File: src/rtl/genevr_csr_bank.sv
`default_nettype none
// ============================================================================
// Module   : genevr_csr_bank
// Purpose  : Control/status register bank on the packet-generator register
//            bus. Holds NUM_RW_REGS software control words, per-channel
//            sticky completion flags (write-1-to-clear) and per-channel
//            saturating completion-event counters.
// Ports    : clk, reset          - clock, synchronous active-high reset
//            reg_req_in          - request level, held until ack
//            reg_rd_wr_L_in      - 1 = read, 0 = write
//            reg_addr_in         - byte address (tag | word index | 2'b00)
//            reg_wr_data         - write data
//            reg_ack_out         - one-cycle acknowledge
//            reg_rd_data         - read data, valid while reg_ack_out = 1
//            rw_regs             - flat control words, word i at [32*i+31:32*i]
//            done_in, busy_in    - per-channel completion pulse / busy level
//            irq_out             - only with GENEVR_CSR_IRQ_EN defined
// Options  : GENEVR_CSR_IRQ_EN - adds IRQ mask at word 31 and irq_out.
// Revision : 1.0 - initial release
// ============================================================================
module genevr_csr_bank #(
   parameter int AXI_DATA_WIDTH = 32,
   parameter int AXI_ADDR_WIDTH = 26,
   parameter int REG_ADDR_WIDTH = 8,
   parameter logic [AXI_ADDR_WIDTH-REG_ADDR_WIDTH-1:0] BLOCK_ADDR = 18'h04005,
   parameter int NUM_RW_REGS    = 8,
   parameter int NUM_CH         = 3,
   parameter int CNT_WIDTH      = 16
) (
   input  logic                          clk,
   input  logic                          reset,
   input  logic                          reg_req_in,
   input  logic                          reg_rd_wr_L_in,
   input  logic [AXI_ADDR_WIDTH-1:0]     reg_addr_in,
   input  logic [AXI_DATA_WIDTH-1:0]     reg_wr_data,
   output logic                          reg_ack_out,
   output logic [AXI_DATA_WIDTH-1:0]     reg_rd_data,
   output logic [32*NUM_RW_REGS-1:0]     rw_regs,
   input  logic [NUM_CH-1:0]             done_in,
   input  logic [NUM_CH-1:0]             busy_in
`ifdef GENEVR_CSR_IRQ_EN
   ,
   output logic                          irq_out
`endif
);

   localparam int WIDX_W = REG_ADDR_WIDTH - 2;
   localparam logic [CNT_WIDTH-1:0] CNT_MAX = {CNT_WIDTH{1'b1}};
   localparam logic [WIDX_W-1:0] STS_BASE = WIDX_W'(32);
   localparam logic [WIDX_W-1:0] CNT_BASE = WIDX_W'(48);

   localparam logic [0:0] ST_IDLE = 1'b0;
   localparam logic [0:0] ST_ACK  = 1'b1;

   logic [0:0]                        state;
   logic [NUM_RW_REGS-1:0][31:0]      rw_q;
   logic [NUM_CH-1:0]                 sticky_q;
   logic [NUM_CH-1:0][CNT_WIDTH-1:0]  cnt_q;

   logic [WIDX_W-1:0] word_idx;
   logic              tag_hit;
   logic              accept;
   logic              wr_en;
   logic [31:0]       rd_mux;
   logic [NUM_CH-1:0] sts_w1c;
   logic [NUM_CH-1:0] cnt_clr;
   logic              unused_addr_bits;

   assign word_idx  = reg_addr_in[REG_ADDR_WIDTH-1:2];
   assign tag_hit   = (reg_addr_in[AXI_ADDR_WIDTH-1:REG_ADDR_WIDTH] == BLOCK_ADDR);
   // Requests seen during the ACK cycle are ignored; the requester keeps
   // req high only until it sees ack, so this never double-accepts.
   assign accept    = (state == ST_IDLE) && reg_req_in && tag_hit;
   assign wr_en     = accept && !reg_rd_wr_L_in;
   assign unused_addr_bits = &{1'b0, reg_addr_in[1:0]};

   assign reg_ack_out = (state == ST_ACK);
   assign rw_regs     = rw_q;

`ifdef GENEVR_CSR_IRQ_EN
   localparam logic [WIDX_W-1:0] MASK_IDX = WIDX_W'(31);
   logic [NUM_CH-1:0] mask_q;
`endif

   // Read mux: unmapped indices fall through to the DEADBEEF marker.
   always_comb begin
      rd_mux = 32'hDEADBEEF;
      for (int i = 0; i < NUM_RW_REGS; i++) begin
         if (word_idx == WIDX_W'(i)) rd_mux = rw_q[i];
      end
      for (int ch = 0; ch < NUM_CH; ch++) begin
         if (word_idx == STS_BASE + WIDX_W'(ch))
            rd_mux = {30'b0, busy_in[ch], sticky_q[ch]};
         if (word_idx == CNT_BASE + WIDX_W'(ch))
            rd_mux = 32'(cnt_q[ch]);
      end
`ifdef GENEVR_CSR_IRQ_EN
      if (word_idx == MASK_IDX) rd_mux = 32'(mask_q);
`endif
   end

   // Per-channel write decode for the status and counter windows.
   always_comb begin
      sts_w1c = '0;
      cnt_clr = '0;
      for (int ch = 0; ch < NUM_CH; ch++) begin
         sts_w1c[ch] = wr_en && (word_idx == STS_BASE + WIDX_W'(ch)) && reg_wr_data[0];
         cnt_clr[ch] = wr_en && (word_idx == CNT_BASE + WIDX_W'(ch));
      end
   end

   // Bus handshake FSM and read-data register.
   always_ff @(posedge clk) begin
      if (reset) begin
         state       <= ST_IDLE;
         reg_rd_data <= '0;
      end else begin
         case (state)
            ST_IDLE: begin
               if (accept) begin
                  state       <= ST_ACK;
                  reg_rd_data <= reg_rd_wr_L_in ? rd_mux : 32'h0;
               end else begin
                  reg_rd_data <= '0;
               end
            end
            ST_ACK:  state <= ST_IDLE;
            default: state <= ST_IDLE;
         endcase
      end
   end

   // Software control words.
   always_ff @(posedge clk) begin
      if (reset) begin
         rw_q <= '0;
      end else if (wr_en) begin
         for (int i = 0; i < NUM_RW_REGS; i++) begin
            if (word_idx == WIDX_W'(i)) rw_q[i] <= reg_wr_data;
         end
      end
   end

   // Sticky flags and counters. A completion in the same cycle as a clear
   // wins: the sticky stays set and the counter restarts at 1.
   always_ff @(posedge clk) begin
      if (reset) begin
         sticky_q <= '0;
         cnt_q    <= '0;
      end else begin
         for (int ch = 0; ch < NUM_CH; ch++) begin
            if (done_in[ch])
               sticky_q[ch] <= 1'b1;
            else if (sts_w1c[ch])
               sticky_q[ch] <= 1'b0;

            if (cnt_clr[ch])
               cnt_q[ch] <= CNT_WIDTH'(done_in[ch]);
            else if (done_in[ch] && (cnt_q[ch] != CNT_MAX))
               cnt_q[ch] <= cnt_q[ch] + CNT_WIDTH'(1);
         end
      end
   end

`ifdef GENEVR_CSR_IRQ_EN
   // Mask register and registered interrupt (one cycle after sticky sets).
   always_ff @(posedge clk) begin
      if (reset) begin
         mask_q  <= '0;
         irq_out <= 1'b0;
      end else begin
         if (wr_en && (word_idx == MASK_IDX)) mask_q <= reg_wr_data[NUM_CH-1:0];
         irq_out <= |(sticky_q & mask_q);
      end
   end
`endif

endmodule
`default_nettype wire

File: config.mk
export PLATFORM = asap7
export DESIGN_NAME = genevr_csr_bank
export DESIGN_NICKNAME = d
export VERILOG_FILES = /design/src/rtl/genevr_csr_bank.sv
export SDC_FILE = /design/constraint.sdc
export NUM_CORES = 1
export LEC_CHECK = 0
export BUFFER_PORTS_ARGS = -buffer_cell BUFx2_ASAP7_75t_R
export CORE_ASPECT_RATIO = 2
export CORE_UTILIZATION = 40
export CORNER = WC
export CTS_CLUSTER_SIZE = 14
export DETAILED_ROUTE_END_ITERATION = 16
export GPL_TIMING_DRIVEN = 1
export PLACE_DENSITY = 0.71
export SYNTH_ARGS = -nofsm -noshare
export SYNTH_HDL_FRONTEND = slang
export SYNTH_SLANG_ARGS = --single-unit
File: constraint.sdc
# times in ps, capacitances in fF
create_clock -name clk -period 1977 [get_ports clk]
set_input_delay 593.1 -clock clk [delete_from_list [all_inputs] [get_ports clk]]
set_output_delay 593.1 -clock clk [all_outputs]
set_load 3 [all_outputs]
==> results of run 1 <==
[area by class of cell]
cell class                 count  area (sq um)
clock buffer                  28          8.54
inverter                     324          14.2
timing repair buffer         364          26.6
multi-input combinational   1042           114
clock inverter                 2         0.700
tap                          268          7.81
fill                        3123           388
sequential                   340          99.1
[metrics by stage]
stage | util [%] | hold WS, ps
after floorplan | - | 74.7
after global placement | 39.7 | 77.9
after detailed placement | 39.7 | 77.8
after CTS | 41.1 | 78.0
after global routing | 41.1 | 80.3
final | 41.1 | 77.3
[worst max-delay path by stage]
| stage | from | to | slack, ps | depth (start not counted) |
|---|---|---|---|---|
| 2_1_floorplan | reg_addr_in[25] | rw_regs[81] | 882 | 10 |
| 3_3_place_gp | reg_addr_in[25] | rw_regs[24] | 727 | 8 |
| 3_5_place_dp | reg_addr_in[25] | rw_regs[22] | 718 | 8 |
| 4_1_cts | reg_addr_in[25] | rw_regs[22] | 867 | 8 |
| 5_1_grt | reg_addr_in[6] | reg_rd_data[15] | 861 | 8 |
| 6_report | reg_addr_in[6] | reg_rd_data[15] | 863 | 8 |
[logic make-up after synthesis]
family	Yosys count	share of synthesized area, %
buf+inv	735	20.1
compound gates	534	25.0
xor+xnor	14	0.843
simple gates	494	16.9
flops	340	37.2
[power by group through the flow]
stage / Clock, mW / Sequential (mW) / Combinational [mW]
after floorplan: 0 / 0.168 / 0.0126
after CTS: 0.135 / 0.163 / 0.0181
after global routing: 0.139 / 0.163 / 0.0187
after global placement: 0 / 0.168 / 0.0180
final: 0.134 / 0.163 / 0.0181
after detailed placement: 0 / 0.168 / 0.0181
[layer usage]
| layer | vias up | wire length [microns] | track usage, % |
|---|---|---|---|
| M1 | 6852 | - | - |
| M4 | 275 | 828 | 3.34 |
| M3 | 1561 | 4170 | 26.7 |
| M7 | - | 0 | 0 |
| M5 | 0 | 504 | 4.93 |
| M2 | 10600 | 2370 | 21.7 |
| M6 | 0 | 0 | 0 |
[cells in the mapped netlist (11+ instances only)]
| library cell | number |
|---|---|
| NAND2x1 | 301 |
| INVx1 | 324 |
| OA211x2 | 276 |
| OAI21x1 | 28 |
| OA21x2 | 32 |
| BUFx4f | 15 |
| AOI21x1 | 11 |
| OR2x2 | 17 |
| BUFx2 | 258 |
| OA22x2 | 26 |
| AO221x1 | 49 |
| AND2x2 | 34 |
| DFFHQNx1 | 340 |
| NOR2x1 | 17 |
| AOI22x1 | 12 |
| OR3x1 | 40 |
| OR4x1 | 23 |
| AOI211x1 | 14 |
| BUFx3 | 53 |
| AO32x1 | 30 |
| BUFx6f | 70 |
| AO21x1 | 19 |
| BUFx12f | 15 |
| AND3x1 | 29 |
[worst max-delay path, cell delays in order]
cell and delay (ps):
BUFx2 58, NOR2x1 38, AND3x1 127, AND2x2 97, BUFx2 125, AO221x1 89
AO221x1 59, OAI21x1 18
[registers in the layout, summed over array words and instances, names as in the netlist]
signal / count
reg_ack_out: 1
sticky_q: 3
rw_regs: 256
reg_rd_data: 32
cnt_q: 48
==> out/metrics.csv, run 1 <==
stage;metric;value;unit
setup_path;critical register-to-register path endpoint;rw_regs[22];
setup_path;CP required;2101;ps
synth;Cells after Synth;2117;
global_route;grt ovf;0;
final_layout;area growth from synthesis to layout;1.65;%
floorplanning;Die Width;20.2;microns
placed_design;Setup Slack @ Placement;718;ps
placed_design;placed cell count;2338;
floorplanning;core box area;658;sq um
setup_path;r2r setup slk;1267;ps
clock_tree;H-tree depth;1;
sta;Max Clock Skew;16.6;ps
clock_tree;later-pin clock latency in the skew report;146;ps
setup_path;critical path class;input port to register;
sta;Tmin final;1114;ps
clock_tree;CTS Sinks;340;
route;DRC;0;
sta;Slew @ Worst Pin;320;ps
placed_design;GPL Wtd Cong;0.605;
final_layout;commonest non-fill, non-tap cells in the layout;BUFx2, DFFHQNx1, INVx1, NAND2x1, OA211x2;
setup_path;crit end category;register;
final_layout;post-layout instance area;271;sq um
synth;post-synth top area share;37.2;%
final_layout;n_diodes;0;
synth;Yosys cell types;40;
power;share of total power in the clock network;42.5;%
clock_tree;Post-CTS Repair Setup Buffers;0;
floorplanning;Starting Density;40.4;%
sta;Total Neg Setup Slack;0;ps
clock_tree;CTS resizes;0;
sta;Slew Viols, Final;6;
synth;synth top area cells;DFFHQNx1, OA211x2, NAND2x1;
sta;fmax;0.898;GHz
final_layout;commonest non-fill, non-tap cell in the layout;BUFx2;
final_layout;Cell Count, Final, Fillers Out;2368;
hold_path;min-delay worst type;register to register;
power;Sequential Power Share;51.7;%
setup_path;crit path DAT;1238;ps
placed_design;Post-DP HPWL;5.82;mm
clock_tree;clk buf depth;3;
setup_path;CP max FO;26;
sta;# setup viols final;0;
status;status;finished with violations;
clock_tree;TritonCTS Buffers;28;
sta;Slew Limit Headroom;-0.0728;%
setup_path;CP startpoint kind;input port;
synth;Yosys reg bits;340;
power;Peak VDD IR;0.000613;V
floorplanning;die area;779;sq um
global_route;maximum number of pins on one net before global-route repair;126;
synth;register area share after synthesis;37.2;%
power;combinational power share;5.8;%
placed_design;number of port buffers;354;
final_layout;Layout Nets;2168;
global_route;vias in the first global route;17300;
power;Net Sw Frac;22.5;%
power;total power;0.315;mW
sta;Period Utilization, post-route;56.3;%
status;violations in the final reports;max-slew violations;
floorplanning;Chip Height;38.5;microns
clock_tree;CTS tree;done;
synth;YS warnings;1;
clock_tree;clock root cell;BUFx8;
placed_design;DP Area;261;sq um
hold_path;hold endpoint;reg_rd_data[14];
power;Pint;0.240;mW
sta;Final Hold Violating Endpoints;0;
power;PwrDens;1160;nW/um^2
route;vias;19200;
synth;synthesized cell area;266;sq um
setup_path;Register-to-Register Path Depth;7;
run;max_cap viols;0;
floorplanning;IO Count;357;
route;Vias/cell;8.13;
route;Routed WL;7.88;mm
route;post-route ant nets;0;
synth;Avg Cell Area, Syn;0.126;sq um
hold_path;hold_sp;reg_rd_data[14];
sta;setup ws final;863;ps
clock_tree;Post-CTS Hold Fix Bufs;0;
synth;Post-synth ARST share;0;%
power;Sw Pwr;0.0708;mW
global_route;first-pass GRT wire length;11.0;mm
sta;RSZ-0062 raised after global routing;no;
final_layout;fraction of layout cells with a size suffix above 1;39.2;%
synth;cell taking the most area after synthesis;DFFHQNx1;
synth;Main synth FF type;DFFHQNx1;
synth;post-synthesis net count;2185;
clock_tree;CTS clk-pin slew, worst paths;20;ps
setup_path;Reg-to-Reg Start;reg_ack_out;
hold_path;worst hold stages;1;
global_route;GRT Total Usage;11.7;%
power;Lkg Pwr;3970;nW
floorplanning;Std-Cell Rows;134;
route;Iteration-0 DRC Markers;562;
route;DRT Pass-1 Iters;4;
route;wire length per cell;3.33;microns
Note: power is estimated with default switching activity, not from simulation.
==> run 2, diff against run 1 <==
ABC_AREA = 1   (was default)
PLACE_DENSITY = 0.73   (was 0.71)
clock period = 956 ps   (was 1977 ps; I/O delays follow)
==> out/metrics.csv, run 2 <==
stage;metric;value;unit;change
floorplanning;Chip Height;38.0;microns;was 38.5 microns
synth;YS warnings;1;;unchanged
placed_design;number of port buffers;354;;unchanged
final_layout;FF/Latch Area;99.1;sq um;unchanged
synth;Yosys reg bits;340;;unchanged
synth;most common cell in the synthesized netlist;INVx1;;was DFFHQNx1
setup_path;largest stage delay on the critical path;72;ps;was 127 ps
sta;Slew Limit Headroom;25.4;%;was -0.0728%
setup_path;critical path's top delay family;buffers and inverters;;was simple AND/OR/NAND/NOR gates
clock_tree;CTS tree;done;;unchanged
final_layout;commonest non-fill, non-tap cells in the layout;BUFx2, INVx1, AOI21x1, DFFHQNx1, OA21x2;;was BUFx2, DFFHQNx1, INVx1, NAND2x1, OA211x2
sta;Worst Hold Slack;79.5;ps;was 77.3 ps
route;Iteration-0 DRC Markers;324;;was 562
sta;RSZ-0062 raised after global routing;no;;unchanged
sta;Tmin final;752;ps;
sta;Max Clock Skew;21.2;ps;was 16.6 ps
clock_tree;clk buf depth;3;;unchanged
placed_design;GPL Wtd Cong;0.616;;was 0.605
global_route;GRT Total Usage;11.4;%;was 11.7%
clock_tree;Post-CTS Repair Setup Buffers;0;;unchanged
synth;Synth top cells by count;INVx1, AOI21x1, DFFHQNx1;;was DFFHQNx1, INVx1, NAND2x1
floorplanning;Std-Cell Rows;132;;was 134
synth;post-synthesis net count;2127;;was 2185
floorplanning;core box area;639;sq um;was 658 sq um
hold_path;min-delay worst type;register to register;;unchanged
final_layout;commonest non-fill, non-tap cell in the layout;BUFx2;;unchanged
clock_tree;TritonCTS Buffers;28;;unchanged
final_layout;Largest register FFs;256;;unchanged
clock_tree;later-pin clock latency in the skew report;149;ps;was 146 ps
sta;fmax;1.33;GHz;
setup_path;crit end category;register;;unchanged
final_layout;area growth from synthesis to layout;13.4;%;was 1.65%
sta;Total Neg Setup Slack;0;ps;unchanged
route;Routed WL;7.39;mm;was 7.88 mm
setup_path;CP required;1071;ps;was 2101 ps
setup_path;CP max FO;58;;was 26
placed_design;DP Area;284;sq um;was 261 sq um
floorplanning;die area;759;sq um;was 779 sq um
route;DRC;0;;unchanged
floorplanning;Starting Density;40.5;%;was 40.4%
sta;Slew Viols, Final;0;;was 6
final_layout;n_diodes;0;;unchanged
synth;post-synth top area share;38.3;%;was 37.2%
clock_tree;CTS Sinks;340;;unchanged
synth;register area share after synthesis;38.3;%;was 37.2%
global_route;vias in the first global route;18200;;was 17300
sta;setup ws final;204;ps;was 863 ps
power;total power;0.655;mW;was 0.315 mW
setup_path;crit path DAT;867;ps;was 1238 ps
setup_path;CP most frequent cell;BUFx2;;
route;DRT Pass-1 Iters;3;;was 4
synth;Main synth FF type;DFFHQNx1;;unchanged
clock_tree;clock root cell;BUFx8;;unchanged
placed_design;Setup Slack @ Placement;84.2;ps;was 718 ps
final_layout;footprint of the multi-input gates;130;sq um;was 114 sq um
route;wire length per cell;2.82;microns;was 3.33 microns
sta;Period Utilization, post-route;78.7;%;
setup_path;CP startpoint kind;input port;;unchanged
clock_tree;Post-CTS Hold Fix Bufs;0;;unchanged
global_route;first-pass GRT wire length;10.8;mm;was 11.0 mm
synth;Avg Cell Area, Syn;0.126;sq um;about the same
sta;Final Hold Violating Endpoints;0;;unchanged
floorplanning;Die Width;20.0;microns;was 20.2 microns
synth;synth top area cells;DFFHQNx1, AOI21x1, OA21x2;;was DFFHQNx1, OA211x2, NAND2x1
floorplanning;IO Count;357;;unchanged
route;vias;19700;;was 19200
clock_tree;H-tree depth;1;;unchanged
setup_path;worst path cell trace;BUFx2 > NOR2x1 > BUFx2 > AND3x1 > BUFx3 > NAND2x2 > BUFx6f > OA21x2;;was BUFx2 > NOR2x1 > AND3x1 > AND2x2 > BUFx2 > AO221x1 > AO221x1 > OAI21x1
final_layout;Layout Nets;2419;;was 2168
power;Peak VDD IR;0.00130;V;was 0.000613 V
sta;Slew @ Worst Pin;239;ps;was 320 ps
global_route;maximum number of pins on one net before global-route repair;65;;was 126
synth;Cells after Synth;2059;;was 2117
clock_tree;CTS clk-pin slew, worst paths;19;ps;was 20 ps
final_layout;fraction of layout cells with a size suffix above 1;33.6;%;was 39.2%
synth;cell taking the most area after synthesis;DFFHQNx1;;unchanged
clock_tree;CTS resizes;0;;unchanged
setup_path;critical path class;input port to register;;unchanged
setup_path;r2r setup slk;315;ps;was 1267 ps
placed_design;Post-DP HPWL;5.87;mm;was 5.82 mm
route;post-route ant nets;0;;unchanged
final_layout;Fillers;3094;;was 3123
route;Vias/cell;7.54;;was 8.13
power;Lkg Pwr;4390;nW;was 3970 nW
synth;synthesized cell area;259;sq um;was 266 sq um
synth;Yosys cell types;37;;was 40
run;max_cap viols;0;;unchanged
setup_path;buffer and inverter count on the worst path;4;;was 2
final_layout;post-layout instance area;293;sq um;was 271 sq um
sta;# setup viols final;0;;unchanged
status;status;complete, no violations;;was finished with violations
global_route;grt ovf;0;;unchanged
setup_path;Crit-path slowest cell;BUFx6f;;was AND3x1
power;PwrDens;2230;nW/um^2;was 1160 nW/um^2
synth;Post-synth ARST share;0;%;unchanged
-- run 2: cell types whose count changed after synthesis, sizes merged, moves of 32 or more --
cell	change
OA21	+282
OA211	-276
NAND2	-166
AND3	+38
INV	+56
AOI21	+330
BUF	-272
AO221	-48
OAI21	+33
OR3	-32
NOR2	+53
-- run 2: kinds of logic after synthesis --
logic type,count (synthesis),synth area share (%)
buffers and inverters,519,11.3
and+or+nand+nor,357,13.4
DFF,340,38.3
xor gates and xnor gates,4,0.248
AOI/OAI and AO/OA,839,36.8
-- run 2: power breakdown --
part | switching (mW) | leakage [nW] | internal, mW | total, mW
Clock | 0.123 | 193 | 0.152 | 0.276
Combinational | 0.0292 | 3340 | 0.0113 | 0.0438
Sequential | 0.000817 | 853 | 0.334 | 0.336
-- run 2: worst register-to-register path: stages (launching register included) --
cell	delay, ps
DFFHQNx1	93
AND4x1	55
AND5x2	63
NAND2x2	34
NOR2x2	93
NAND2x2	76
BUFx6f	65
AOI21x1	96
OA21x2	40
-- run 2: worst paths after layout --
| path | end | start | cells past startpoint |
|---|---|---|---|
| min | cnt_q[47] | cnt_q[47] | 1 |
| max reg2reg | rw_regs[27] | reg_ack_out | 8 |
| max | rw_regs[27] | reg_addr_in[3] | 8 |
| min reg2reg | cnt_q[47] | cnt_q[47] | 1 |
-- run 2: per-stage QoR --
step	std cells	util (%)
after floorplan	2059	-
after global placement	2585	44.5
after detailed placement	2585	44.5
after CTS	2615	45.9
after global routing	2615	45.9
final	2615	45.9
-- run 2: metal layers --
metal | global-route usage, % | up-vias | wire length (microns)
M3 | 26.7 | 1285 | 4020
M7 | 0 | - | 0
M1 | - | 7401 | -
M5 | 3.12 | 0 | 289
M2 | 21.9 | 10800 | 2350
M6 | 0 | 0 | 0
M4 | 3.01 | 191 | 732
-- run 2: area by class of cell --
class | count | share of cell area, %
timing repair buffer | 401 | 10.3
multi-input combinational | 1200 | 44.4
clock buffer | 28 | 2.91
sequential | 340 | 33.8
inverter | 380 | 5.71
clock inverter | 2 | 0.238
tap | 264 | 2.62
==> run 3, diff against run 2 <==
ABC_AREA = 0   (was 1)
clock period = 620 ps   (was 956 ps; I/O delays follow)
==> out/metrics.csv, run 3 (same netlist as run 1, synthesis figures left out) <==
stage;metric;value;unit;change
placed_design;GPL Wtd Cong;0.626;;was 0.616
setup_path;worst setup path start;reg_addr_in[25];;was reg_addr_in[3]
sta;Tmin final;571;ps;
route;DRT Pass-1 Iters;5;;was 3
power;PwrDens;3530;nW/um^2;was 2230 nW/um^2
setup_path;worst path cell trace;BUFx2 > OR4x1 > OR5x1 > OR5x2 > BUFx3 > OR2x4 > BUFx6f > NAND2x1 > OA211x2;;was BUFx2 > NOR2x1 > BUFx2 > AND3x1 > BUFx3 > NAND2x2 > BUFx6f > OA21x2
clock_tree;clock root cell;BUFx8;;unchanged
setup_path;CP required;730;ps;was 1071 ps
route;wire length per cell;3.25;microns;was 2.82 microns
setup_path;crit end category;register;;unchanged
floorplanning;die area;779;sq um;was 759 sq um
setup_path;largest stage delay on the critical path;102;ps;was 72 ps
clock_tree;H-tree depth;1;;unchanged
clock_tree;TritonCTS Buffers;28;;unchanged
sta;Slew Viols, Final;0;;unchanged
status;status;complete, no violations;;unchanged
sta;RSZ-0062 raised after global routing;no;;unchanged
power;total power;1.00;mW;was 0.655 mW
floorplanning;Std-Cell Rows;134;;was 132
clock_tree;Post-CTS Hold Fix Bufs;0;;unchanged
run;max_cap viols;0;;unchanged
setup_path;CP startpoint kind;input port;;unchanged
sta;Period Utilization, post-route;92.1;%;
sta;Worst Hold Slack;77.7;ps;was 79.5 ps
floorplanning;Chip Height;38.5;microns;was 38.0 microns
route;Iteration-0 DRC Markers;473;;was 324
global_route;first-pass GRT wire length;11.3;mm;was 10.8 mm
setup_path;CP max FO;20;;was 58
clock_tree;Post-CTS Repair Setup Buffers;0;;unchanged
clock_tree;clk buf depth;3;;unchanged
floorplanning;core box area;658;sq um;was 639 sq um
route;DRC;0;;unchanged
hold_path;min-delay worst type;register to register;;unchanged
clock_tree;CTS clk-pin slew, worst paths;20;ps;was 19 ps
route;vias;19700;;about the same
route;post-route ant nets;0;;unchanged
floorplanning;Starting Density;40.4;%;was 40.5%
final_layout;footprint of the multi-input gates;116;sq um;was 130 sq um
clock_tree;CTS Sinks;340;;unchanged
final_layout;commonest non-fill, non-tap cells in the layout;BUFx2, DFFHQNx1, INVx1, OA211x2, NAND2x1;;was BUFx2, INVx1, AOI21x1, DFFHQNx1, OA21x2
placed_design;number of port buffers;354;;unchanged
final_layout;fraction of layout cells with a size suffix above 1;43.6;%;was 33.6%
power;Lkg Pwr;4330;nW;was 4390 nW
sta;Final Hold Violating Endpoints;0;;unchanged
floorplanning;Die Width;20.2;microns;was 20.0 microns
final_layout;Largest register FFs;256;;unchanged
route;Vias/cell;7.98;;was 7.54
clock_tree;later-pin clock latency in the skew report;144;ps;was 149 ps
placed_design;DP Area;274;sq um;was 284 sq um
final_layout;Layout Nets;2273;;was 2419
clock_tree;CTS resizes;0;;unchanged
final_layout;commonest non-fill, non-tap cell in the layout;BUFx2;;unchanged
setup_path;crit path DAT;681;ps;was 867 ps
sta;Slew Limit Headroom;41.9;%;was 25.4%
sta;Slew @ Worst Pin;186;ps;was 239 ps
final_layout;n_diodes;0;;unchanged
setup_path;Crit-path slowest cell;OR5x2;;was BUFx6f
global_route;grt ovf;0;;unchanged
setup_path;Reg-to-Reg Start;reg_ack_out;;unchanged
floorplanning;IO Count;357;;unchanged
final_layout;area growth from synthesis to layout;6.40;%;was 13.4%
placed_design;Post-DP HPWL;6.37;mm;was 5.87 mm
sta;Max Clock Skew;16.2;ps;was 21.2 ps
sta;fmax;1.75;GHz;
final_layout;FF/Latch Area;99.1;sq um;unchanged
global_route;GRT Total Usage;12.0;%;was 11.4%
setup_path;critical path class;input port to register;;unchanged
power;Peak VDD IR;0.00249;V;was 0.00130 V
final_layout;Core Util, Final;43.0;%;was 45.9%
global_route;vias in the first global route;18100;;was 18200
sta;# setup viols final;0;;unchanged
clock_tree;CTS tree;done;;unchanged
final_layout;Fillers;3247;;was 3094
global_route;maximum number of pins on one net before global-route repair;53;;was 65
hold_path;hold_sp;reg_rd_data[14];;was cnt_q[47]
final_layout;post-layout instance area;283;sq um;was 293 sq um
route;Routed WL;8.04;mm;was 7.39 mm
[run 3: changes by cell type in the layout (fill, tap and decap cells not counted), sizes merged, moves of 33 or more]
cell	delta
OAI21	-33
BUF	+69
OA211	+276
NAND2	+166
AND3	-38
AOI21	-330
NOR2	-53
INV	-56
OA21	-282
AO221	+48
[run 3: final cells by class]
class / count / area share [%]
clock buffer: 29 / 3.13
clock inverter: 1 / 0.113
inverter: 324 / 5.02
multi-input combinational: 1042 / 40.8
sequential: 340 / 35.0
tap: 268 / 2.76
timing repair buffer: 469 / 13.2
[run 3: path summary, 6_finish.rpt]
path | end | slack [ps] | cells past startpoint
max | rw_regs[254] | 49 | 9
min | reg_rd_data[14] | 78 | 1
max reg2reg | rw_regs[6] | 83 | 8
min reg2reg | reg_rd_data[14] | 78 | 1
[run 3: per-stage QoR]
stage / setup TNS, ps / cells / setup slack [ps]
after detailed placement: -19595 / 2443 / -87.5
after global routing: 0 / 2473 / 50.9
after CTS: 0 / 2473 / 57.4
after global placement: -18378 / 2443 / -82.6
final: 0 / 2473 / 49.1
after floorplan: -7321 / 2117 / -47.4
[run 3: power breakdown]
part / internal [mW] / leakage, nW / switching, mW / total, mW
Clock: 0.240 / 197 / 0.188 / 0.428
Combinational: 0.0181 / 3280 / 0.0341 / 0.0555
Sequential: 0.515 / 853 / 0.00128 / 0.517
Total: 0.773 / 4330 / 0.223 / 1.00
[run 3: metal layers]
| metal | wire length (microns) | up-vias | share of wire [%] | track usage [%] |
|---|---|---|---|---|
| M7 | 42 | - | 0.52 | 0.469 |
| M6 | 1 | 10 | 0.012 | 0.00805 |
| M5 | 498 | 12 | 6.2 | 4.85 |
| M4 | 798 | 308 | 9.9 | 2.94 |
| M3 | 4330 | 1557 | 54 | 28.0 |
| M2 | 2370 | 10800 | 29 | 21.8 |
| M1 | - | 7062 | - | - |
[run 3: critical path: cells and delay by family]
family                 cells  cell delay (ps)
AO/OA/AOI/OAI              1               42
buffers and inverters      3              116
AND/OR/NAND/NOR            5              323
